The PDK used here is ASAP7 with modified .lib files: the timing, capacitance and power values were changed, while the .lef, .gds and wire RC files are unchanged. All results below are for the modified .lib, and differ from what the original PDK gives.

==> src/rtl/babbage_inverse_engine_pkg.sv <==
// Shared widths, difference-engine seed values and FSM encoding for the
// Babbage inverse engine and its difference stepper.
package babbage_pkg;

  localparam int unsigned ACC_W    = 20;
  localparam int unsigned N_W      = 6;
  localparam int unsigned TARGET_W = 16;
  localparam int unsigned F_OUT_W  = 17;

  // Seeds for f(n) = n^3 + 2n^2 + 2n + 1 at n = 0
  localparam logic [ACC_W-1:0] F0    = 20'd1;
  localparam logic [ACC_W-1:0] D1_0  = 20'd5;
  localparam logic [ACC_W-1:0] D2_0  = 20'd10;
  localparam logic [ACC_W-1:0] D3    = 20'd6;
  localparam logic [N_W-1:0]   N_MAX = 6'd40;

  typedef enum logic [1:0] {
    IDLE   = 2'd0,
    SEARCH = 2'd1,
    DONE   = 2'd2
  } state_e;

  function automatic logic [ACC_W-1:0] widen_target(input logic [TARGET_W-1:0] t);
    return {{(ACC_W-TARGET_W){1'b0}}, t};
  endfunction

endpackage

==> src/rtl/babbage_inverse_engine_if.sv <==
// Request/result bundle for the Babbage inverse engine.
// exact_o exists only when BABBAGE_INV_EXACT_EN is defined.
interface babbage_inverse_engine_if;
  import babbage_pkg::*;

  logic                start_i;
  logic [TARGET_W-1:0] target_i;
  logic                ready_o;
  logic                done_o;
  logic [N_W-1:0]      n_o;
  logic [F_OUT_W-1:0]  f_of_n_o;
`ifdef BABBAGE_INV_EXACT_EN
  logic                exact_o;

  modport master (
    output start_i, target_i,
    input  ready_o, done_o, n_o, f_of_n_o, exact_o
  );
  modport slave (
    input  start_i, target_i,
    output ready_o, done_o, n_o, f_of_n_o, exact_o
  );
`else
  modport master (
    output start_i, target_i,
    input  ready_o, done_o, n_o, f_of_n_o
  );
  modport slave (
    input  start_i, target_i,
    output ready_o, done_o, n_o, f_of_n_o
  );
`endif
endinterface

==> src/rtl/babbage_inverse_engine_diff_stepper.sv <==
// Finite-difference chain stepping f(n) = n^3 + 2n^2 + 2n + 1 one n per
// clock using additions only; shared with the forward engine.
module babbage_diff_stepper
  import babbage_pkg::*;
(
  input  logic             clk_i,
  input  logic             reset_i,
  input  logic             load_i,
  input  logic             step_i,
  output logic [ACC_W-1:0] f_o,
  output logic [N_W-1:0]   n_o
);

  logic [ACC_W-1:0] f_q, f_d;
  logic [ACC_W-1:0] d1_q, d1_d;
  logic [ACC_W-1:0] d2_q, d2_d;
  logic [N_W-1:0]   n_q, n_d;

  // All differences advance from their old values so the chain stays aligned
  always_comb begin
    f_d  = f_q;
    d1_d = d1_q;
    d2_d = d2_q;
    n_d  = n_q;
    if (load_i) begin
      f_d  = F0;
      d1_d = D1_0;
      d2_d = D2_0;
      n_d  = '0;
    end else if (step_i) begin
      f_d  = f_q + d1_q;
      d1_d = d1_q + d2_q;
      d2_d = d2_q + D3;
      n_d  = n_q + 1'b1;
    end
  end

  always_ff @(posedge clk_i) begin
    if (reset_i) begin
      f_q  <= '0;
      d1_q <= '0;
      d2_q <= '0;
      n_q  <= '0;
    end else begin
      f_q  <= f_d;
      d1_q <= d1_d;
      d2_q <= d2_d;
      n_q  <= n_d;
    end
  end

  assign f_o = f_q;
  assign n_o = n_q;

endmodule

==> src/rtl/babbage_inverse_engine.sv <==
// Babbage inverse engine: finds the smallest n with f(n) >= target.
// Optional exact-match flag enabled by BABBAGE_INV_EXACT_EN.
module babbage_inverse_engine
  import babbage_pkg::*;
(
  input  logic                     clk_i,
  input  logic                     reset_i,
  babbage_inverse_engine_if.slave  bus
);

  state_e              state_q;
  logic [TARGET_W-1:0] target_q;
  logic                ready_q;
  logic                done_q;
  logic [N_W-1:0]      n_out_q;
  logic [F_OUT_W-1:0]  f_out_q;
`ifdef BABBAGE_INV_EXACT_EN
  logic                exact_q;
`endif

  logic [ACC_W-1:0] step_f;
  logic [N_W-1:0]   step_n;
  logic             hit;
  logic             load;
  logic             step;

  assign hit  = (step_f >= widen_target(target_q));
  assign load = (state_q == IDLE) && bus.start_i;
  assign step = (state_q == SEARCH) && !hit;

  babbage_diff_stepper u_stepper (
    .clk_i   (clk_i),
    .reset_i (reset_i),
    .load_i  (load),
    .step_i  (step),
    .f_o     (step_f),
    .n_o     (step_n)
  );

  always_ff @(posedge clk_i) begin
    if (reset_i) begin
      state_q  <= IDLE;
      target_q <= '0;
      ready_q  <= 1'b1;
      done_q   <= 1'b0;
      n_out_q  <= '0;
      f_out_q  <= '0;
`ifdef BABBAGE_INV_EXACT_EN
      exact_q  <= 1'b0;
`endif
    end else begin
      case (state_q)
        IDLE: begin
          done_q <= 1'b0;
          if (bus.start_i) begin
            target_q <= bus.target_i;
            ready_q  <= 1'b0;
            state_q  <= SEARCH;
          end
        end
        SEARCH: begin
          if (hit) begin
            n_out_q <= step_n;
            f_out_q <= step_f[F_OUT_W-1:0];
`ifdef BABBAGE_INV_EXACT_EN
            exact_q <= (step_f == widen_target(target_q));
`endif
            done_q  <= 1'b1;
            state_q <= DONE;
          end
        end
        DONE: begin
          done_q  <= 1'b0;
          ready_q <= 1'b1;
          state_q <= IDLE;
        end
        default: begin
          done_q  <= 1'b0;
          ready_q <= 1'b1;
          state_q <= IDLE;
        end
      endcase
    end
  end

  assign bus.ready_o  = ready_q;
  assign bus.done_o   = done_q;
  assign bus.n_o      = n_out_q;
  assign bus.f_of_n_o = f_out_q;
`ifdef BABBAGE_INV_EXACT_EN
  assign bus.exact_o  = exact_q;
`endif

endmodule

==> src/flat_wrapper.sv <==
// flat-port wrapper written by rule: the top's interface ports become plain ports
module babbage_inverse_engine_flat import babbage_pkg::*;
  (clk_i, reset_i, bus_start_i, bus_target_i, bus_ready_o, bus_done_o, bus_n_o, bus_f_of_n_o);
  babbage_inverse_engine_if bus_i ();
  input  logic clk_i;
  input  logic reset_i;
  input wire logic [$bits(bus_i.start_i)-1:0] bus_start_i;
  input wire logic [$bits(bus_i.target_i)-1:0] bus_target_i;
  output wire logic [$bits(bus_i.ready_o)-1:0] bus_ready_o;
  output wire logic [$bits(bus_i.done_o)-1:0] bus_done_o;
  output wire logic [$bits(bus_i.n_o)-1:0] bus_n_o;
  output wire logic [$bits(bus_i.f_of_n_o)-1:0] bus_f_of_n_o;
  assign bus_i.start_i = bus_start_i;
  assign bus_i.target_i = bus_target_i;
  assign bus_ready_o = bus_i.ready_o;
  assign bus_done_o = bus_i.done_o;
  assign bus_n_o = bus_i.n_o;
  assign bus_f_of_n_o = bus_i.f_of_n_o;
  babbage_inverse_engine u_core (.clk_i(clk_i), .reset_i(reset_i), .bus(bus_i));
endmodule
==> config.mk <==
export PLATFORM = asap7
export DESIGN_NAME = babbage_inverse_engine_flat
export DESIGN_NICKNAME = d
export VERILOG_FILES = /design/src/rtl/babbage_inverse_engine_pkg.sv /design/src/rtl/babbage_inverse_engine_if.sv /design/src/rtl/babbage_inverse_engine_diff_stepper.sv /design/src/rtl/babbage_inverse_engine.sv /design/src/flat_wrapper.sv
export SDC_FILE = /design/constraint.sdc
export NUM_CORES = 1
export LEC_CHECK = 0
export BC_NLDM_LIB_FILES = /design/modified/asap7sc7p5t_AO_RVT_FF_nldm_211120.lib /design/modified/asap7sc7p5t_INVBUF_RVT_FF_nldm_220122.lib /design/modified/asap7sc7p5t_OA_RVT_FF_nldm_211120.lib /design/modified/asap7sc7p5t_SIMPLE_RVT_FF_nldm_211120.lib /design/modified/asap7sc7p5t_SEQ_RVT_FF_nldm_220123.lib
export BUFFER_PORTS_ARGS = -buffer_cell BUFx2_ASAP7_75t_R
export CAP_MARGIN = 10
export CORE_ASPECT_RATIO = 2
export CORE_MARGIN = 3
export CORE_UTILIZATION = 40
export CORNER = BC
export DETAILED_ROUTE_END_ITERATION = 12
export PLACE_DENSITY = 0.69
export SLEW_MARGIN = 20
export SYNTH_ARGS = -nofsm -noshare
export SYNTH_HDL_FRONTEND = slang
export SYNTH_SLANG_ARGS = --single-unit
==> constraint.sdc <==
# times in ps, capacitances in fF
create_clock -name clk_i -period 850 [get_ports clk_i]
set_input_delay 170 -clock clk_i [delete_from_list [all_inputs] [get_ports clk_i]]
set_output_delay 170 -clock clk_i [all_outputs]
set_load 5 [all_outputs]
==> asap7_excerpts/config.mk <==
# From asap7/config.mk (excerpt)
# The design's config.mk overrides what is set with ?=.
export DONT_USE_CELLS          = *x1p*_ASAP7* *xp*_ASAP7*
export DONT_USE_CELLS          += SDF* ICG*
export IO_PLACER_H             ?= M4
export IO_PLACER_V             ?= M5
export MIN_ROUTING_LAYER       ?= M2
export MIN_CLK_ROUTING_LAYER   ?= M4
export MAX_ROUTING_LAYER       ?= M7
==> asap7_excerpts/tech.lef <==
# From asap7/lef/asap7_tech_1x_201209.lef (excerpt)
LAYER M1
  TYPE ROUTING ;
  DIRECTION VERTICAL ;
  PITCH 0.036 ;
  WIDTH 0.018 ;
END M1
LAYER M2
  TYPE ROUTING ;
  DIRECTION HORIZONTAL ;
  WIDTH 0.018 ;
  PITCH 0.045 0.036 ;
END M2
LAYER M3
  TYPE ROUTING ;
  DIRECTION VERTICAL ;
  PITCH 0.036 ;
  WIDTH 0.018 ;
END M3
LAYER M4
  TYPE ROUTING ;
  DIRECTION HORIZONTAL ;
  PITCH 0.048 ;
  WIDTH 0.024 ;
END M4
LAYER M5
  TYPE ROUTING ;
  DIRECTION VERTICAL ;
  PITCH 0.048 ;
  WIDTH 0.024 ;
END M5
LAYER M6
  TYPE ROUTING ;
  DIRECTION HORIZONTAL ;
  PITCH 0.064 ;
  WIDTH 0.032 ;
END M6
LAYER M7
  TYPE ROUTING ;
  DIRECTION VERTICAL ;
  PITCH 0.064 ;
  WIDTH 0.032 ;
  TYPE ROUTING ;
  DIRECTION VERTICAL ;
END M7
# From asap7/lef/asap7sc7p5t_28_R_1x_220121a.lef (excerpt)
SITE asap7sc7p5t
  CLASS CORE ;
  SIZE 0.054 BY 0.270 ;
END asap7sc7p5t
==> asap7_excerpts/setRC.tcl <==
# From asap7/setRC.tcl (excerpt)
# Resistance in kohm and capacitance in fF, per um of wire. Final timing uses extracted values instead.
set_layer_rc -layer M2 -resistance 4.62311E-02 -capacitance 1.84542E-01
set_layer_rc -layer M3 -resistance 3.63251E-02 -capacitance 1.53955E-01
set_layer_rc -layer M4 -resistance 2.03083E-02 -capacitance 1.89434E-01
set_layer_rc -layer M5 -resistance 1.93005E-02 -capacitance 1.71593E-01
set_layer_rc -layer M6 -resistance 1.18619E-02 -capacitance 1.76146E-01
set_layer_rc -layer M7 -resistance 1.25311E-02 -capacitance 1.47030E-01
set_wire_rc -signal -resistance 3.23151E-02 -capacitance 1.73323E-01
set_wire_rc -clock -resistance 5.13971E-02 -capacitance 1.44549E-01
==> asap7_excerpts/modified/cells.lib <==
/* modified .lib (not the original values) */
/* Excerpt of the modified library that the flow read. It holds, for a selection of cell families,
   the type with the most instances after synthesis of run 1. It also covers part of the worst setup
   path after layout of run 1. Some of that path's arcs have their delay table, with only the index
   points near the path's slews and loads. The other tables are samples, cut to their first index
   points. Units and nominal conditions, the same in each file, are given once. Other cells,
   attributes and tables are omitted. */
/* /design/modified/asap7sc7p5t_AO_RVT_FF_nldm_211120.lib (modified) */
library (asap7sc7p5t_AO_RVT_FF_nldm_211120) {
  delay_model : table_lookup;
  capacitive_load_unit (1,ff);
  leakage_power_unit : "1pW";
  time_unit : "1ps";
  voltage_unit : "1V";
  nom_voltage : 0.77;
  lu_table_template (delay_template_7x7_x1) {
    variable_1 : input_net_transition;
    variable_2 : total_output_net_capacitance;
  }
  cell (AOI21x1_ASAP7_75t_R) {
    area : 0.11664;
    leakage_power () {
      value : 163.201;
    }
    pin (Y) {
      direction : output;
      function : "(!A1 * !B) + (!A2 * !B)";
      timing () {
        related_pin : "A1";
        timing_sense : negative_unate;
        timing_type : combinational;
        cell_rise (delay_template_7x7_x1) {
          index_1 ("5, 10");
          index_2 ("0.36, 0.72, 1.44");
          values ( \
            "5.43101, 6.37398, 8.17066", \
            "6.2866, 7.33489, 9.1627" \
          );
        }
      }
    }
    pin (A1) {
      direction : input;
      capacitance : 1.47535;
    }
    pin (A2) {
      direction : input;
      capacitance : 1.29683;
    }
    pin (B) {
      direction : input;
      capacitance : 1.47753;
    }
  }
}
/* /design/modified/asap7sc7p5t_INVBUF_RVT_FF_nldm_220122.lib (modified) */
library (asap7sc7p5t_INVBUF_RVT_FF_nldm_211120) {
  lu_table_template (delay_template_7x7_x1) {
    variable_1 : input_net_transition;
    variable_2 : total_output_net_capacitance;
  }
  cell (BUFx2_ASAP7_75t_R) {
    area : 0.0729;
    leakage_power () {
      value : 140.905;
    }
    pin (Y) {
      direction : output;
      function : "A";
    }
    pin (A) {
      direction : input;
      capacitance : 0.779007;
    }
  }
  cell (BUFx3_ASAP7_75t_R) {
    area : 0.08748;
    pin (Y) {
      direction : output;
      function : "A";
      timing () {
        related_pin : "A";
        timing_sense : positive_unate;
        timing_type : combinational;
        cell_rise (delay_template_7x7_x1) {
          index_1 ("20, 40");
          index_2 ("23.04, 46.08");
          values ( \
            "36.6648, 57.4781", \
            "40.4519, 61.2763" \
          );
        }
      }
    }
    pin (A) {
      direction : input;
      capacitance : 0.936243;
    }
  }
  cell (INVx1_ASAP7_75t_R) {
    area : 0.04374;
    leakage_power () {
      value : 89.0422;
    }
    pin (Y) {
      direction : output;
      function : "!A";
      timing () {
        related_pin : "A";
        timing_sense : negative_unate;
        timing_type : combinational;
        cell_rise (delay_template_7x7_x1) {
          index_1 ("20, 40, 80");
          index_2 ("2.88, 5.76");
          values ( \
            "15.5921, 22.9676", \
            "20.7975, 29.6903", \
            "27.9952, 39.9672" \
          );
        }
      }
    }
    pin (A) {
      direction : input;
      capacitance : 0.724739;
    }
  }
}
/* /design/modified/asap7sc7p5t_OA_RVT_FF_nldm_211120.lib (modified) */
library (asap7sc7p5t_OA_RVT_FF_nldm_211120) {
  lu_table_template (delay_template_7x7_x1) {
    variable_1 : input_net_transition;
    variable_2 : total_output_net_capacitance;
  }
  power_lut_template (power_template_7x7_x1) {
    variable_1 : input_transition_time;
    variable_2 : total_output_net_capacitance;
  }
  cell (OA211x2_ASAP7_75t_R) {
    area : 0.11664;
    leakage_power () {
      value : 260.392;
    }
    pin (Y) {
      direction : output;
      function : "(A1 * B * C) + (A2 * B * C)";
      internal_power () {
        related_pin : "C";
        when : "(!A1 * A2 * B)";
        rise_power (power_template_7x7_x1) {
          index_1 ("5, 10");
          index_2 ("1.44, 2.88, 5.76");
          values ( \
            "0.217684, 0.223375, 0.232133", \
            "0.215665, 0.221163, 0.229998" \
          );
        }
      }
    }
    pin (A1) {
      direction : input;
      capacitance : 0.546578;
    }
    pin (A2) {
      direction : input;
      capacitance : 0.576123;
    }
    pin (B) {
      direction : input;
      capacitance : 0.441387;
    }
    pin (C) {
      direction : input;
      capacitance : 0.451734;
    }
  }
  cell (OA21x2_ASAP7_75t_R) {
    area : 0.10206;
    pin (Y) {
      direction : output;
      function : "(A1 * B) + (A2 * B)";
      timing () {
        related_pin : "A1";
        timing_sense : positive_unate;
        timing_type : combinational;
        cell_rise (delay_template_7x7_x1) {
          index_1 ("5, 10, 20");
          index_2 ("1.44, 2.88");
          values ( \
            "9.78366, 11.3666", \
            "10.6979, 12.2812", \
            "12.4506, 14.0176" \
          );
        }
      }
    }
    pin (A1) {
      direction : input;
      capacitance : 0.624541;
    }
    pin (A2) {
      direction : input;
      capacitance : 0.654975;
    }
    pin (B) {
      direction : input;
      capacitance : 0.642684;
    }
  }
}
/* /design/modified/asap7sc7p5t_SIMPLE_RVT_FF_nldm_211120.lib (modified) */
library (asap7sc7p5t_SIMPLE_RVT_FF_nldm_250407) {
  lu_table_template (delay_template_7x7) {
    variable_1 : input_net_transition;
    variable_2 : total_output_net_capacitance;
  }
  power_lut_template (power_template_7x7) {
    variable_1 : input_transition_time;
    variable_2 : total_output_net_capacitance;
  }
  cell (AND3x1_ASAP7_75t_R) {
    area : 0.08748;
    cell_leakage_power : 123.806;
    leakage_power () {
      value : 123.806;
    }
    pin (Y) {
      direction : output;
      function : "(A * B * C)";
    }
    pin (A) {
      direction : input;
      capacitance : 0.744787;
    }
    pin (B) {
      direction : input;
      capacitance : 0.69819;
    }
    pin (C) {
      direction : input;
      capacitance : 0.735775;
    }
  }
  cell (AND4x1_ASAP7_75t_R) {
    area : 0.10206;
    pin (Y) {
      direction : output;
      function : "(A * B * C * D)";
      timing () {
        related_pin : "C";
        timing_sense : positive_unate;
        timing_type : combinational;
        cell_rise (delay_template_7x7) {
          index_1 ("40, 80, 160");
          index_2 ("0.72, 1.44");
          values ( \
            "15.6251, 17.4388", \
            "17.7572, 19.6108", \
            "20.971, 22.9187" \
          );
        }
      }
    }
    pin (A) {
      direction : input;
      capacitance : 0.749653;
    }
    pin (B) {
      direction : input;
      capacitance : 0.699799;
    }
    pin (C) {
      direction : input;
      capacitance : 0.697807;
    }
    pin (D) {
      direction : input;
      capacitance : 0.718264;
    }
  }
  cell (MAJx2_ASAP7_75t_R) {
    area : 0.13122;
    cell_leakage_power : 370.672;
    leakage_power () {
      value : 370.672;
    }
    pin (Y) {
      direction : output;
      function : "(A * B) + (A * C) + (B * C)";
      timing () {
        related_pin : "A";
        timing_sense : positive_unate;
        timing_type : combinational;
        cell_rise (delay_template_7x7) {
          index_1 ("5, 10, 20");
          index_2 ("1.44, 2.88");
          values ( \
            "14.9038, 17.2096", \
            "16.1991, 18.5013", \
            "18.7614, 21.0568" \
          );
        }
      }
    }
    pin (A) {
      direction : input;
      capacitance : 0.858116;
    }
    pin (B) {
      direction : input;
      capacitance : 1.62591;
    }
    pin (C) {
      direction : input;
      capacitance : 1.40018;
    }
  }
  cell (NAND2x1_ASAP7_75t_R) {
    area : 0.08748;
    cell_leakage_power : 158.459;
    leakage_power () {
      value : 158.459;
    }
    pin (Y) {
      direction : output;
      function : "(!A) + (!B)";
      timing () {
        related_pin : "A";
        timing_sense : negative_unate;
        timing_type : combinational;
        cell_rise (delay_template_7x7) {
          index_1 ("5, 10");
          index_2 ("0.72, 1.44");
          values ( \
            "4.80806, 6.04946", \
            "5.82427, 7.07308" \
          );
        }
      }
    }
    pin (A) {
      direction : input;
      capacitance : 1.24083;
    }
    pin (B) {
      direction : input;
      capacitance : 1.24263;
    }
  }
  cell (NOR2x1_ASAP7_75t_R) {
    area : 0.08748;
    cell_leakage_power : 62.8459;
    leakage_power () {
      value : 62.8459;
    }
    pin (Y) {
      direction : output;
      function : "(!A * !B)";
      timing () {
        related_pin : "A";
        timing_sense : negative_unate;
        timing_type : combinational;
        cell_rise (delay_template_7x7) {
          index_1 ("5, 10");
          index_2 ("0.72, 1.44, 2.88");
          values ( \
            "4.25595, 5.44087, 7.75843", \
            "5.02041, 6.24315, 8.57231" \
          );
        }
      }
    }
    pin (A) {
      direction : input;
      capacitance : 1.59058;
    }
    pin (B) {
      direction : input;
      capacitance : 1.61212;
    }
  }
  cell (OR3x1_ASAP7_75t_R) {
    area : 0.08748;
    cell_leakage_power : 213.324;
    leakage_power () {
      value : 213.324;
    }
    pin (Y) {
      direction : output;
      function : "(A) + (B) + (C)";
      timing () {
        related_pin : "A";
        timing_sense : positive_unate;
        timing_type : combinational;
        cell_rise (delay_template_7x7) {
          index_1 ("5, 10");
          index_2 ("0.72, 1.44");
          values ( \
            "8.68741, 10.4975", \
            "9.91121, 11.7236" \
          );
        }
      }
    }
    pin (A) {
      direction : input;
      capacitance : 0.902099;
    }
    pin (B) {
      direction : input;
      capacitance : 0.846198;
    }
    pin (C) {
      direction : input;
      capacitance : 0.89185;
    }
  }
  cell (XOR2x2_ASAP7_75t_R) {
    area : 0.16038;
    cell_leakage_power : 239.734;
    leakage_power () {
      value : 239.734;
    }
    pin (Y) {
      direction : output;
      function : "(A * !B) + (!A * B)";
      timing () {
        related_pin : "A";
        timing_sense : non_unate;
        timing_type : combinational;
        cell_rise (delay_template_7x7) {
          index_1 ("5, 10");
          index_2 ("1.44, 2.88");
          values ( \
            "14.7867, 16.4416", \
            "15.7259, 17.3835" \
          );
        }
      }
      internal_power () {
        related_pin : "B";
        rise_power (power_template_7x7) {
          index_1 ("5, 10");
          index_2 ("1.44, 2.88, 5.76");
          values ( \
            "1.18143, 1.19377, 1.21413", \
            "1.17024, 1.18508, 1.20118" \
          );
        }
      }
    }
    pin (A) {
      direction : input;
      capacitance : 1.05558;
    }
    pin (B) {
      direction : input;
      capacitance : 1.14664;
    }
  }
}
/* /design/modified/asap7sc7p5t_SEQ_RVT_FF_nldm_220123.lib (modified) */
library (asap7sc7p5t_SEQ_RVT_FF_nldm_220123) {
  lu_table_template (delay_template_7x7) {
    variable_1 : input_net_transition;
    variable_2 : total_output_net_capacitance;
  }
  power_lut_template (passive_power_template_7x1) {
    variable_1 : input_transition_time;
  }
  cell (DFFHQNx1_ASAP7_75t_R) {
    area : 0.2916;
    leakage_power () {
      value : 230.568;
    }
    pin (QN) {
      direction : output;
      function : "IQN";
      timing () {
        related_pin : "CLK";
        timing_sense : non_unate;
        timing_type : rising_edge;
        cell_rise (delay_template_7x7) {
          index_1 ("5, 10");
          index_2 ("0.72, 1.44, 2.88");
          values ( \
            "24.9786, 27.4438, 31.4743", \
            "26.1426, 28.5783, 32.6134" \
          );
        }
      }
    }
    pin (CLK) {
      direction : input;
      capacitance : 0.600311;
      internal_power () {
        when : "(!D * !QN)";
        fall_power (passive_power_template_7x1) {
          index_1 ("5, 10, 20");
          values ( \
            "0.605849, 0.600958, 0.596606" \
          );
        }
      }
    }
    pin (D) {
      direction : input;
      capacitance : 0.714552;
    }
    ff (IQN,IQNN) {
      clocked_on : "CLK";
      next_state : "!D";
    }
  }
}
The following results are with the modified .lib, not the original.
### Word level (Yosys, flattened, before mapping)

Cells that the tools add are included.
W data, S select, Z words.

| storage, ports and cells | value |
|---|---|
| register bits after elaboration | 109 |
| input port bits | 19 |
| output and inout port bits | 25 |
| word-level logic and storage cells | 44 |

| cells by class | value |
|---|---|
| $add $sub $neg | 4 |
| $lt $le $gt $ge | 1 |
| equality and inequality tests | 3 |
| mux-type cells | 11 |
| bitwise operators | 1 |
| reductions and logical operators | 11 |

Operators with widths:

| operator | number |
|---|---|
| $add A20 B20 Y20 | 2 |
| $add A20 B3 Y20 const B | 1 |
| $ge A20 B16 Y1 | 1 |
| $mux W4 | 2 |
| $reduce_and A2 Y1 | 4 |
| $add A6 B1 Y6 const B | 1 |
| $mux W3 | 2 |
| $mux W2 | 2 |
| $pmux W2 S2 | 1 |
| $reduce_or A2 Y1 | 2 |
| $mux W1 | 3 |
| $eq A2 B1 Y1 const B | 1 |
| $logic_and A1 B1 Y1 | 2 |
| $logic_not A2 Y1 | 1 |
| $ne A2 B1 Y1 const B | 1 |
| $ne A2 B2 Y1 const B | 1 |
| $pmux W1 S2 | 1 |
| $reduce_bool A2 Y1 | 1 |
| $logic_not A1 Y1 | 1 |
| $not A1 Y1 | 1 |

### Longest topological paths before layout

Gate-level depths: netlist of run 1.

| logic depth | value |
|---|---|
| depth after elaboration | 5 |
| depth in mapped cells | 13 |
| depth with buffers taken out | 13 |

### Hierarchy

From an unflattened synthesis of run 1, not the netlist that was laid out.

| second synthesis, totals | value |
|---|---|
| cells, all modules | 969 |
| area, all modules | 121.903 um^2 |

Modules (own cells, without submodules):

| module | instances | cells each | area an instance (um^2) | sequential area each (um^2) |
|---|---|---|---|---|
| babbage_diff_stepper | 1 | 752 | 90.556 | 18.954 |
| babbage_inverse_engine | 1 | 217 | 31.347 | 12.539 |

### Worst setup path before layout of run 1

OpenSTA, ideal clock, no wires.

| timing | value |
|---|---|
| kind | register -> register |
| start point | register u_core.u_stepper.d2_q[1] |
| end point | register u_core.u_stepper.d1_q[16] |
| library setup time | 11.0 ps |
| data arrival time | 275.6 ps |
| data required time | 839.0 ps |
| slack | 563.4 ps |
| cell stages (with the launch flop) | 14 |
| buffers on the path | 1 |
| clock period less this slack | 286.6 ps |
| cells stage by stage | DFFHQNx1 -> BUFx2 -> OR2x2 -> FAx1 -> FAx1 -> MAJx2 -> OA221x2 -> OR5x1 -> AO32x1 -> OA211x2 -> OR3x1 -> XNOR2x1 -> OR3x1 -> AND3x2 |

| on the way | value |
|---|---|
| longest elaborated chain between the ends | 1 |

RTL lines:

| item | RTL line | text |
|---|---|---|
| start: declaration | babbage_inverse_engine_diff_stepper.sv:16 | `logic [ACC_W-1:0] d2_q, d2_d;` |
| start signal: assignment | babbage_inverse_engine_diff_stepper.sv:42 | `d2_q <= '0;` |
| start signal: assignment | babbage_inverse_engine_diff_stepper.sv:47 | `d2_q <= d2_d;` |
| $add A20 B20 Y20 | babbage_inverse_engine_diff_stepper.sv:32 | `d1_d = d1_q + d2_q;` |
| end signal: assignment | babbage_inverse_engine_diff_stepper.sv:41 | `d1_q <= '0;` |
| end signal: assignment | babbage_inverse_engine_diff_stepper.sv:46 | `d1_q <= d1_d;` |
| end: declaration | babbage_inverse_engine_diff_stepper.sv:15 | `logic [ACC_W-1:0] d1_q, d1_d;` |

No other way between the ends.
A chain may end at the register's enable or synchronous reset.

### Worst setup path after layout of run 1

| timing | value |
|---|---|
| start point | input port reset_i |
| end point | register u_core.u_stepper.d1_q[15] |

| on the way | value |
|---|---|
| longest elaborated chain between the ends | 1 |

RTL lines:

| item | RTL line | text |
|---|---|---|
| start: declaration | flat_wrapper.sv:6 | `input logic reset_i;` |
| $reduce_or A2 Y1 (no source line) | -- |  |

No other way between the ends.

### Use of the excerpt's cells after synthesis of run 1

Cells by type:

| cell | number | total area (um^2) |
|---|---|---|
| DFFHQNx1 | 108 | 31.493 |
| OA211x2 | 65 | 7.582 |
| INVx1 | 65 | 2.843 |
| OA21x2 | 56 | 5.715 |
| AND3x1 | 53 | 4.636 |
| BUFx2 | 52 | 3.791 |
| NAND2x1 | 43 | 3.762 |
| OR3x1 | 43 | 3.762 |
| MAJx2 | 37 | 4.855 |
| XOR2x2 | 35 | 5.613 |
| AOI21x1 | 27 | 3.149 |
| BUFx3 | 9 | 0.787 |
| NOR2x1 | 8 | 0.700 |
| AND4x1 | 3 | 0.306 |
| other types (30) | 218 | 26.317 |
| total | 822 | 105.311 |

### Worst setup path after layout of run 1, arc by arc

With extracted wires. A load is pins plus wire; the timer also models wire resistance, so a delay can differ from the table's value at that load.

| launch | value |
|---|---|
| kind | input -> register |
| arrival at the input port | 170.0 ps |

Arc by arc:

| cell | timing arc | transitions | input wire delay (ps) | input slew (ps) | output load (fF) | arc delay (ps) |
|---|---|---|---|---|---|---|
| BUFx2 | A -> Y | fall -> fall | 0.1 | 0.4 | 7.14 | 19.3 |
| INVx1 | A -> Y | fall -> rise | 0.4 | 22.7 | 5.64 | 23.3 |
| BUFx3 | A -> Y | rise -> rise | 0.3 | 37.1 | 26.31 | 36.5 |
| AND2x2 | A -> Y | rise -> rise | 7.8 | 66.9 | 50.58 | 47.9 |
| AND4x1 | C -> Y | rise -> rise | 5.9 | 105.8 | 0.63 | 18.5 |
| OA21x2 | A1 -> Y | rise -> rise | 0.0 | 7.0 | 0.92 | 9.6 |
| OR3x1 | A -> Y | rise -> rise | 0.0 | 4.4 | 0.75 | 8.6 |

| at the end point | value |
|---|---|
| data arrival time | 348.4 ps |
| data required time | 890.5 ps |
| slack | 542.1 ps |

The following results are with the modified .lib, not the original.
==> flow_metrics.py, run 1 <==
metrics = {
    "status": {
        "status": "finished clean",
    },
    "logic_synthesis": {
        "yosysUniqueCellTypes": 44,
        "ys_ff_latch": 108,
        "yosysWarnings": 1,
        "synth_comb_area_leader": "compound AO/OA/AOI/OAI gates",
        "synth_area_per_cell_um2": 0.128,
        "synth-simple-area-share_pct": 21.4,
        "synth-adder-area-share_pct": 5.39,
        "syn_nets": 845,
        "synth_compound_area_share_pct": 25.2,
        "dominantRegCellSynth": "DFFHQNx1",
        "seq_area_frac_synth_pct": 29.9,
        "netlist_area_um2": 105,
        "netlist_instances": 822,
        "async_flop_share_pct": 0,
        "synthXorXnorAreaFrac_pct": 10.3,
    },
    "clock_tree": {
        "cts_buffer_depth": 2,
        "htreeDepth": 3,
        "cts_made_buffers": 9,
        "cts-root-buf": "BUFx8",
        "cts_setup_buffers": 0,
        "clock_latency_ps": 49,
        "cts_resized": 0,
        "hold_buffers": 0,
        "cts.clk_slew.worst_paths_ps": 16,
        "cts_tree": "built",
        "clock_sinks": 108,
    },
    "floorplan": {
        "fp-row-count": 84,
        "die_x_um": 17.5,
        "die_y_um": 28.9,
        "die-area_um2": 506,
        "core_area_um2": 260,
        "io-pin-count": 44,
        "initial_utilization_pct": 40.6,
    },
    "global_route": {
        "grt_pass1_wl_um": 3240,
        "grt_max_degree": 64,
        "grt-ovfl-total": 0,
        "grt_pass1_vias": 6567,
        "grtUsageTotal_pct": 4.95,
    },
    "sta": {
        "rsz0062_at_grt": "false",
        "skew_ps": 4.56,
        "worst_pin_slew_ps": 169,
        "fmax_ghz": 3.25,
        "period_share_pct": 36.2,
        "slew_headroom_pct": 47.1,
        "hold_viol_final": 0,
        "tns_ps": 0,
        "setup_violations": 0,
        "min_period_ps": 308,
        "fin_ws_ps": 542,
        "finalMaxSlewViolations": 0,
    },
    "hold_path": {
        "min_path_type": "reg2reg",
    },
    "drt": {
        "vias": 7011,
        "drcViolationCount": 0,
        "viasPerCell": 7.13,
        "routed_wl_um": 2060,
        "drtAntennaViolNets": 0,
        "wl_per_cell_um": 2.10,
        "drt_iter0_markers": 236,
        "drtPass1Iterations": 4,
    },
    "cells_and_area": {
        "mostFrequentLayoutCells": "108 x DFFHQNx1, 68 x INVx1, 65 x OA211x2, 56 x OA21x2, 53 x AND3x1",
        "drive_above_1_share_pct": 45.3,
        "antenna_cells": 0,
        "synthToLayoutAreaGrowth_pct": 5.46,
        "fin_nets": 834,
        "final_common_cell": "DFFHQNx1",
        "nFillCells": 1294,
        "final_cells": 984,
    },
    "setup_path": {
        "worstPathArrival_ps": 348,
        "cp_max_fo": 58,
        "cp.required_ps": 891,
        "critPathLaunchType": "input port",
        "crit_type": "in2reg",
        "end_kind": "flip-flop",
    },
    "pwr": {
        "max-vdd-ir-drop_mv": 1.05,
        "leakage_nw": 156,
        "powerDensity_nw_per_um2": 3390,
    },
    "placement": {
        "place_congestion": 0.565,
        "post-dp-hpwl_um": 1550,
        "numPlacedInstances": 968,
        "place_ws_ps": 487,
        "port_buffers": 43,
    },
    "flow_run": {
        "drv_cap": 0,
    },
}
## cells in the mapped netlist, types with 2 or more instances
cell type | number | area share [%]
FAx1 | 4 | 0.78
AND2x2 | 25 | 2.1
DFFHQNx1 | 108 | 30
XNOR2x2 | 28 | 4.3
OR2x2 | 42 | 3.5
OR3x1 | 43 | 3.6
XNOR2x1 | 4 | 0.66
OA22x2 | 6 | 0.83
OA221x2 | 3 | 0.66
XOR2x2 | 35 | 5.3
BUFx3 | 9 | 0.75
OR5x1 | 10 | 1.1
AO21x1 | 22 | 1.8
OA31x2 | 3 | 0.62
BUFx2 | 52 | 3.6
OA211x2 | 65 | 7.2
AO221x1 | 2 | 0.28
AOI21x1 | 27 | 3.0
AOI211x1 | 2 | 0.33
AOI22x1 | 2 | 0.28
AO21x2 | 3 | 0.29
OR4x1 | 9 | 0.87
AO211x2 | 3 | 0.66
INVx2 | 3 | 0.17
BUFx6f | 4 | 0.55
NAND2x1 | 43 | 3.6
OAI22x1 | 2 | 0.28
AO22x1 | 7 | 0.87
MAJx2 | 37 | 4.6
NOR2x1 | 8 | 0.66
OAI21x1 | 21 | 2.3
AND3x1 | 53 | 4.4
AND4x1 | 3 | 0.29
OA21x2 | 56 | 5.4
INVx1 | 65 | 2.7
NAND3x1 | 5 | 0.76
## power breakdown
part,leakage (nW),switching [mW],internal [mW]
logic,124,0.0331,0.0195
clock network,4.29,0.0767,0.0732
registers,27.1,0.00791,0.166
## final timing paths
| check | from | cells past startpoint | slack [ps] | end |
|---|---|---|---|---|
| min reg2reg | u_core.u_stepper.f_o[19] | 2 | 32 | u_core.u_stepper.f_o[19] |
| max reg2reg | u_core.u_stepper.d2_q[1] | 12 | 548 | u_core.u_stepper.d1_q[16] |
| min | u_core.u_stepper.f_o[19] | 2 | 32 | u_core.u_stepper.f_o[19] |
| max | reset_i | 7 | 542 | u_core.u_stepper.d1_q[15] |
## area by class of cell
cell class	instances	area, um2	area share [%]
clock buffers	13	2.77	2.49
inverters	68	3.02	2.72
flip-flops and latches	108	31.5	28.4
multi-input cells	580	65.5	59.0
repair buffers	44	3.22	2.90
well taps	168	4.90	4.41
clock inverters	3	0.131	0.118
## critical path, stage by stage
cell and delay [ps]:
BUFx2 19, INVx1 23, BUFx3 37, AND2x2 48, AND4x1 19, OA21x2 10, OR3x1 9
## cell families (layout without fill, tap and decap cells)
logic type	after synthesis	after routing
adder cells (fa/ha/maj)	41	41
flip-flops	108	108
buffers and inverters	134	128
AO/OA/AOI/OAI	226	226
XOR/XNOR	67	67
AND/OR/NAND/NOR	246	246
## registers in the layout (all words and copies together), names as in the netlist
register / count
u_core.bus.n_o: 6
u_core.u_stepper.n_o: 6
u_core.bus.done_o: 1
u_core.u_stepper.d2_q: 19
u_core.target_q: 16
u_core.bus.ready_o: 1
u_core.u_stepper.f_o: 20
u_core.state_q: 2
u_core.bus.f_of_n_o: 17
u_core.u_stepper.d1_q: 20
## stage by stage
step	hold slack, ps	instance area, um2	power [mW]	util, %
6_report	31.9	111	0.376	42.8
5_1_grt	33.4	111	0.385	42.8
4_1_cts	31.7	111	0.378	42.8
3_5_place_dp	31.3	108	0.232	41.7
3_3_place_gp	31.3	108	0.232	41.7
2_1_floorplan	30.4	105	0.228	-
## layer usage
layer	vias to the layer above	wire length (um)	global-route usage, %
M1	2828	-	-
M2	3934	730	9.20
M3	211	1170	11.7
M4	38	101	1.05
M5	0	55	1.63
M6	0	0	0
M7	-	0	0
(Power assumes the default switching activity.)
==> run 2: changes to the inputs <==
- clock period: 850 -> 316 ps (I/O delays scaled with it)
The following results are with the modified .lib, not the original.
==> flow_metrics.py, run 2 (same netlist as run 1, synthesis figures left out) <==
metrics = {
    "status": {
        "status": "finished clean",
    },
    "sta": {
        "min_period_ps": 285,
        "skew_ps": 4.93,
        "rsz0062_at_grt": "false",
        "slew_headroom_pct": 64.0,
        "tns_ps": 0,
        "fmax_ghz": 3.51,
        "setup_violations": 0,
        "finalMaxSlewViolations": 0,
        "worst_pin_slew_ps": 115,
        "period_share_pct": 90.2,
        "hold_viol_final": 0,
    },
    "drt": {
        "wl_per_cell_um": 2.06,
        "drcViolationCount": 0,
        "drt_iter0_markers": 143,
        "drtPass1Iterations": 4,
        "routed_wl_um": 2040,
        "drtAntennaViolNets": 0,
        "vias": 6929,
        "viasPerCell": 7.00,
    },
    "placement": {
        "place_congestion": 0.556,
        "port_buffers": 43,
        "post-dp-hpwl_um": 1560,
        "numPlacedInstances": 975,
    },
    "clock_tree": {
        "cts.clk_slew.worst_paths_ps": 18,
        "htreeDepth": 3,
        "cts_resized": 0,
        "cts_tree": "built",
        "cts_setup_buffers": 0,
        "clock_sinks": 108,
        "hold_buffers": 0,
        "cts_buffer_depth": 2,
        "cts_made_buffers": 9,
        "clock_latency_ps": 49,
        "cts-root-buf": "BUFx8",
    },
    "flow_run": {
        "drv_cap": 0,
    },
    "pwr": {
        "leakage_nw": 156,
        "max-vdd-ir-drop_mv": 2.62,
        "powerDensity_nw_per_um2": 8430,
    },
    "hold_path": {
        "holdPathEnd": "u_core.target_q[4]",
        "min_path_type": "in2reg",
        "hp-start": "bus_target_i[4]",
        "min_path_cells": 2,
    },
    "cells_and_area": {
        "antenna_cells": 0,
        "final_cells": 990,
        "final_common_cell": "DFFHQNx1",
        "fin_nets": 841,
        "nFillCells": 1350,
        "mostFrequentLayoutCells": "108 x DFFHQNx1, 66 x INVx1, 65 x OA211x2, 56 x OA21x2, 53 x AND3x1",
        "synthToLayoutAreaGrowth_pct": 5.72,
        "drive_above_1_share_pct": 46.0,
    },
    "setup_path": {
        "r2r_slack_ps": 31,
        "cp.required_ps": 361,
        "crit_type": "reg2reg",
        "critPathLaunchType": "flip-flop",
        "end_kind": "flip-flop",
        "crit_buf_inv": 0,
        "worstPathArrival_ps": 330,
        "cp_cell_sequence": "OR2x2 -> FAx1 -> FAx1 -> MAJx2 -> OA221x2 -> OR5x1 -> AO32x1 -> OA211x2 -> OR3x1 -> XNOR2x1 -> OR3x1 -> AND3x2",
        "critPathTopFamily": "simple AND/OR/NAND/NOR gates",
        "rr_worst_depth": 12,
        "crit_slowest_cell": "DFFHQNx1",
        "cp_max_fo": 5,
        "r2r-start": "u_core.u_stepper.d1_q[1]",
        "slowest_delay_ps": 36,
        "r2r-end": "u_core.u_stepper.d1_q[16]",
    },
    "global_route": {
        "grt_max_degree": 59,
        "grtUsageTotal_pct": 4.86,
        "grt_pass1_vias": 6610,
        "grt_pass1_wl_um": 3180,
        "grt-ovfl-total": 0,
    },
    "floorplan": {
        "die_y_um": 28.9,
        "fp-row-count": 84,
        "die_x_um": 17.5,
        "initial_utilization_pct": 40.6,
        "io-pin-count": 44,
        "die-area_um2": 506,
        "core_area_um2": 260,
    },
}
run 2: through the flow:
stage	worst slack, ps	total power [mW]	hold slack (ps)	utilization (%)	area [um2]
CTS	31.5	0.944	26.8	42.9	111
global route	25.7	0.964	26.6	42.9	111
floorplan	29.4	0.612	30.4	-	105
finish	31.0	0.939	28.7	42.9	111
detailed placement	33.0	0.628	31.5	41.9	109
global placement	35.9	0.627	31.3	41.9	109
run 2: worst max-delay path by stage:
stage	startpoint	endpoint	cells past startpoint
4_1_cts	u_core.u_stepper.d1_q[1]	u_core.u_stepper.d1_q[16]	12
2_1_floorplan	u_core.u_stepper.d2_q[1]	u_core.u_stepper.d1_q[16]	13
3_5_place_dp	u_core.u_stepper.d1_q[1]	u_core.u_stepper.d1_q[16]	12
3_3_place_gp	u_core.u_stepper.d1_q[1]	u_core.u_stepper.d1_q[16]	12
5_1_grt	u_core.u_stepper.d1_q[1]	u_core.u_stepper.d1_q[16]	12
6_report	u_core.u_stepper.d1_q[1]	u_core.u_stepper.d1_q[16]	12
run 2: metal layers:
metal | track usage [%] | vias up | routed length (um) | part of all wire (%)
M3 | 11.9 | 177 | 1180 | 58
M7 | 0 | - | 0 | 0
M4 | 0.732 | 34 | 76 | 3.7
M6 | 0 | 0 | 0 | 0
M1 | - | 2841 | - | -
M5 | 1.50 | 0 | 46 | 2.3
M2 | 8.97 | 3877 | 734 | 36
run 2: power breakdown:
group / internal (mW) / switching [mW] / leakage (nW)
clock: 0.115 / 0.212 / 3.24
combinational: 0.0549 / 0.0924 / 126
sequential: 0.445 / 0.0189 / 27.1
run 2: worst reg2reg max path, stage by stage (launching register included):
cell and delay [ps]:
DFFHQNx1 36, OR2x2 20, FAx1 27, FAx1 29, MAJx2 26, OA221x2 18, OR5x1 29, AO32x1 21
OA211x2 17, OR3x1 21, XNOR2x1 12, OR3x1 18, AND3x2 8
run 2: cell type report:
cell class                      count  area [um2]  area share, %
Tap cell                          168        4.90           4.40
Inverter                           68        3.02           2.71
Sequential cell                   108        31.5           28.3
Multi-Input combinational cell    580        65.5           58.9
Timing Repair Buffer               51        3.89           3.50
Clock inverter                      6       0.933          0.838
Clock buffer                        9        1.57           1.41
==> run 3: changes to the inputs <==
- CORE_MARGIN: 3 -> unset
- clock period: 316 -> 294 ps (I/O delays scaled with it)
The following results are with the modified .lib, not the original.
==> flow_metrics.py, run 3 (same netlist as run 1, synthesis figures left out) <==
metrics = {
    "pwr": {
        "p_int_mw": 0.692,
        "p_total_mw": 1.04,
        "power.switching_mw": 0.348,
        "max-vdd-ir-drop_mv": 3.52,
        "power_frac_clock_pct": 36.6,
        "p_seq_share_pct": 48.0,
        "switching_share_pct": 33.5,
        "leakage_nw": 157,
        "power_frac_comb_pct": 15.4,
        "powerDensity_nw_per_um2": 9290,
    },
    "setup_path": {
        "r2r-start": "u_core.u_stepper.d2_q[2]",
        "crit_path_end": "u_core.u_stepper.d1_q[16]",
        "startpoint": "u_core.u_stepper.d2_q[2]",
        "r2r-end": "u_core.u_stepper.d1_q[16]",
        "worstPathArrival_ps": 325,
        "rr_worst_depth": 11,
        "cp.required_ps": 339,
        "cp_max_fo": 5,
        "end_kind": "flip-flop",
        "crit_type": "reg2reg",
        "critPathLaunchType": "flip-flop",
        "r2r_slack_ps": 14,
    },
    "drt": {
        "drtAntennaViolNets": 0,
        "wl_per_cell_um": 1.98,
        "vias": 6985,
        "drcViolationCount": 0,
        "drtPass1Iterations": 4,
        "viasPerCell": 7.02,
        "routed_wl_um": 1970,
        "drt_iter0_markers": 111,
    },
    "clock_tree": {
        "cts.clk_slew.worst_paths_ps": 17,
        "cts_buffer_depth": 2,
        "cts_resized": 0,
        "cts_made_buffers": 9,
        "cts_tree": "built",
        "hold_buffers": 0,
        "cts-root-buf": "BUFx8",
        "cts_setup_buffers": 0,
        "clock_sinks": 108,
        "htreeDepth": 3,
        "clock_latency_ps": 48,
    },
    "global_route": {
        "grtUsagem2_pct": 13.0,
        "grt_pass1_vias": 6750,
        "grtUsageTotal_pct": 7.30,
        "grt.busiest_layer": "M3",
        "grt_pass1_wl_um": 3120,
        "grt_util_m3_pct": 18.2,
        "grt-ovfl-total": 0,
        "grt_max_degree": 59,
        "m4_usage_pct": 1.59,
    },
    "cells_and_area": {
        "final_common_cell": "DFFHQNx1",
        "antenna_cells": 0,
        "drive_above_1_share_pct": 46.3,
        "fin_nets": 845,
        "synthToLayoutAreaGrowth_pct": 6.30,
        "mostFrequentLayoutCells": "108 x DFFHQNx1, 66 x INVx1, 65 x OA211x2, 56 x OA21x2, 53 x AND3x1",
        "nFillCells": 1340,
    },
    "placement": {
        "post-dp-hpwl_um": 1480,
        "place_congestion": 0.544,
        "port_buffers": 43,
    },
    "sta": {
        "setup_violations": 0,
        "hold_viol_final": 0,
        "finalMaxSlewViolations": 0,
        "rsz0062_at_grt": "false",
        "period_share_pct": 95.3,
        "min_period_ps": 280,
        "skew_ps": 3.84,
        "fmax_ghz": 3.57,
        "worst_pin_slew_ps": 126,
        "slew_headroom_pct": 60.7,
        "holdWs_ps": 24.8,
        "tns_ps": 0,
    },
    "floorplan": {
        "die_x_um": 13.5,
        "die-area_um2": 336,
        "initial_utilization_pct": 40.8,
        "io-pin-count": 44,
        "fp-row-count": 84,
        "die_y_um": 24.9,
        "core_area_um2": 258,
    },
    "hold_path": {
        "min_path_type": "in2reg",
    },
    "status": {
        "status": "finished clean",
    },
    "flow_run": {
        "drv_cap": 0,
    },
}
## run 3: routing by layer
layer	vias to the layer above	part of all wire, %	wire [um]
M1	2850	-	-
M2	3905	33	659
M3	202	60	1180
M4	28	4.8	95
M5	0	1.9	38
M6	0	0	0
M7	-	0	0
## run 3: how the worst min path moves through the flow
| stage | depth (start not counted) | endpoint | startpoint | slack (ps) |
|---|---|---|---|---|
| final | 2 | u_core.target_q[4] | bus_target_i[4] | 25 |
| after global routing | 2 | u_core.target_q[4] | bus_target_i[4] | 23 |
| after CTS | 2 | u_core.target_q[4] | bus_target_i[4] | 22 |
| after detailed placement | 2 | u_core.u_stepper.f_o[19] | u_core.u_stepper.f_o[19] | 31 |
| after global placement | 2 | u_core.u_stepper.f_o[19] | u_core.u_stepper.f_o[19] | 31 |
| after floorplan | 2 | u_core.u_stepper.f_o[19] | u_core.u_stepper.f_o[19] | 30 |
## run 3: power groups by stage
| stage | combinational (mW) | sequential, mW | clock [mW] |
|---|---|---|---|
| after CTS | 0.162 | 0.499 | 0.388 |
| after global routing | 0.168 | 0.500 | 0.401 |
| after global placement | 0.160 | 0.515 | 0 |
| after detailed placement | 0.161 | 0.515 | 0 |
| after floorplan | 0.145 | 0.512 | 0 |
| final | 0.161 | 0.499 | 0.380 |
## run 3: critical path: stages, from the launching register on
cell and delay, ps:
DFFHQNx1 42, FAx1 36, FAx1 29, MAJx2 25, OA221x2 18, OR5x1 28
AO32x1 20, OA211x2 17, OR3x1 20, XNOR2x1 12, OR3x1 18, AND3x2 8
## run 3: layout make-up
cell class                 count  area, um2  share of cell area [%]
sequential                   108       31.5                    28.1
clock buffer                  12       2.04                    1.82
tap                          168       4.90                    4.38
clock inverter                 4      0.787                   0.703
multi-input combinational    580       65.5                    58.5
inverter                      68       3.02                    2.70
timing repair buffer          55       4.18                    3.74
## run 3: stage by stage
step | instance area (um2) | utilization, % | cells | setup slack (ps)
floorplan | 105 | - | 822 | 7.36
global placement | 109 | 42.2 | 979 | 17.0
detailed placement | 109 | 42.2 | 979 | 14.9
CTS | 112 | 43.3 | 995 | 13.4
global route | 112 | 43.3 | 995 | 9.75
finish | 112 | 43.3 | 995 | 13.8
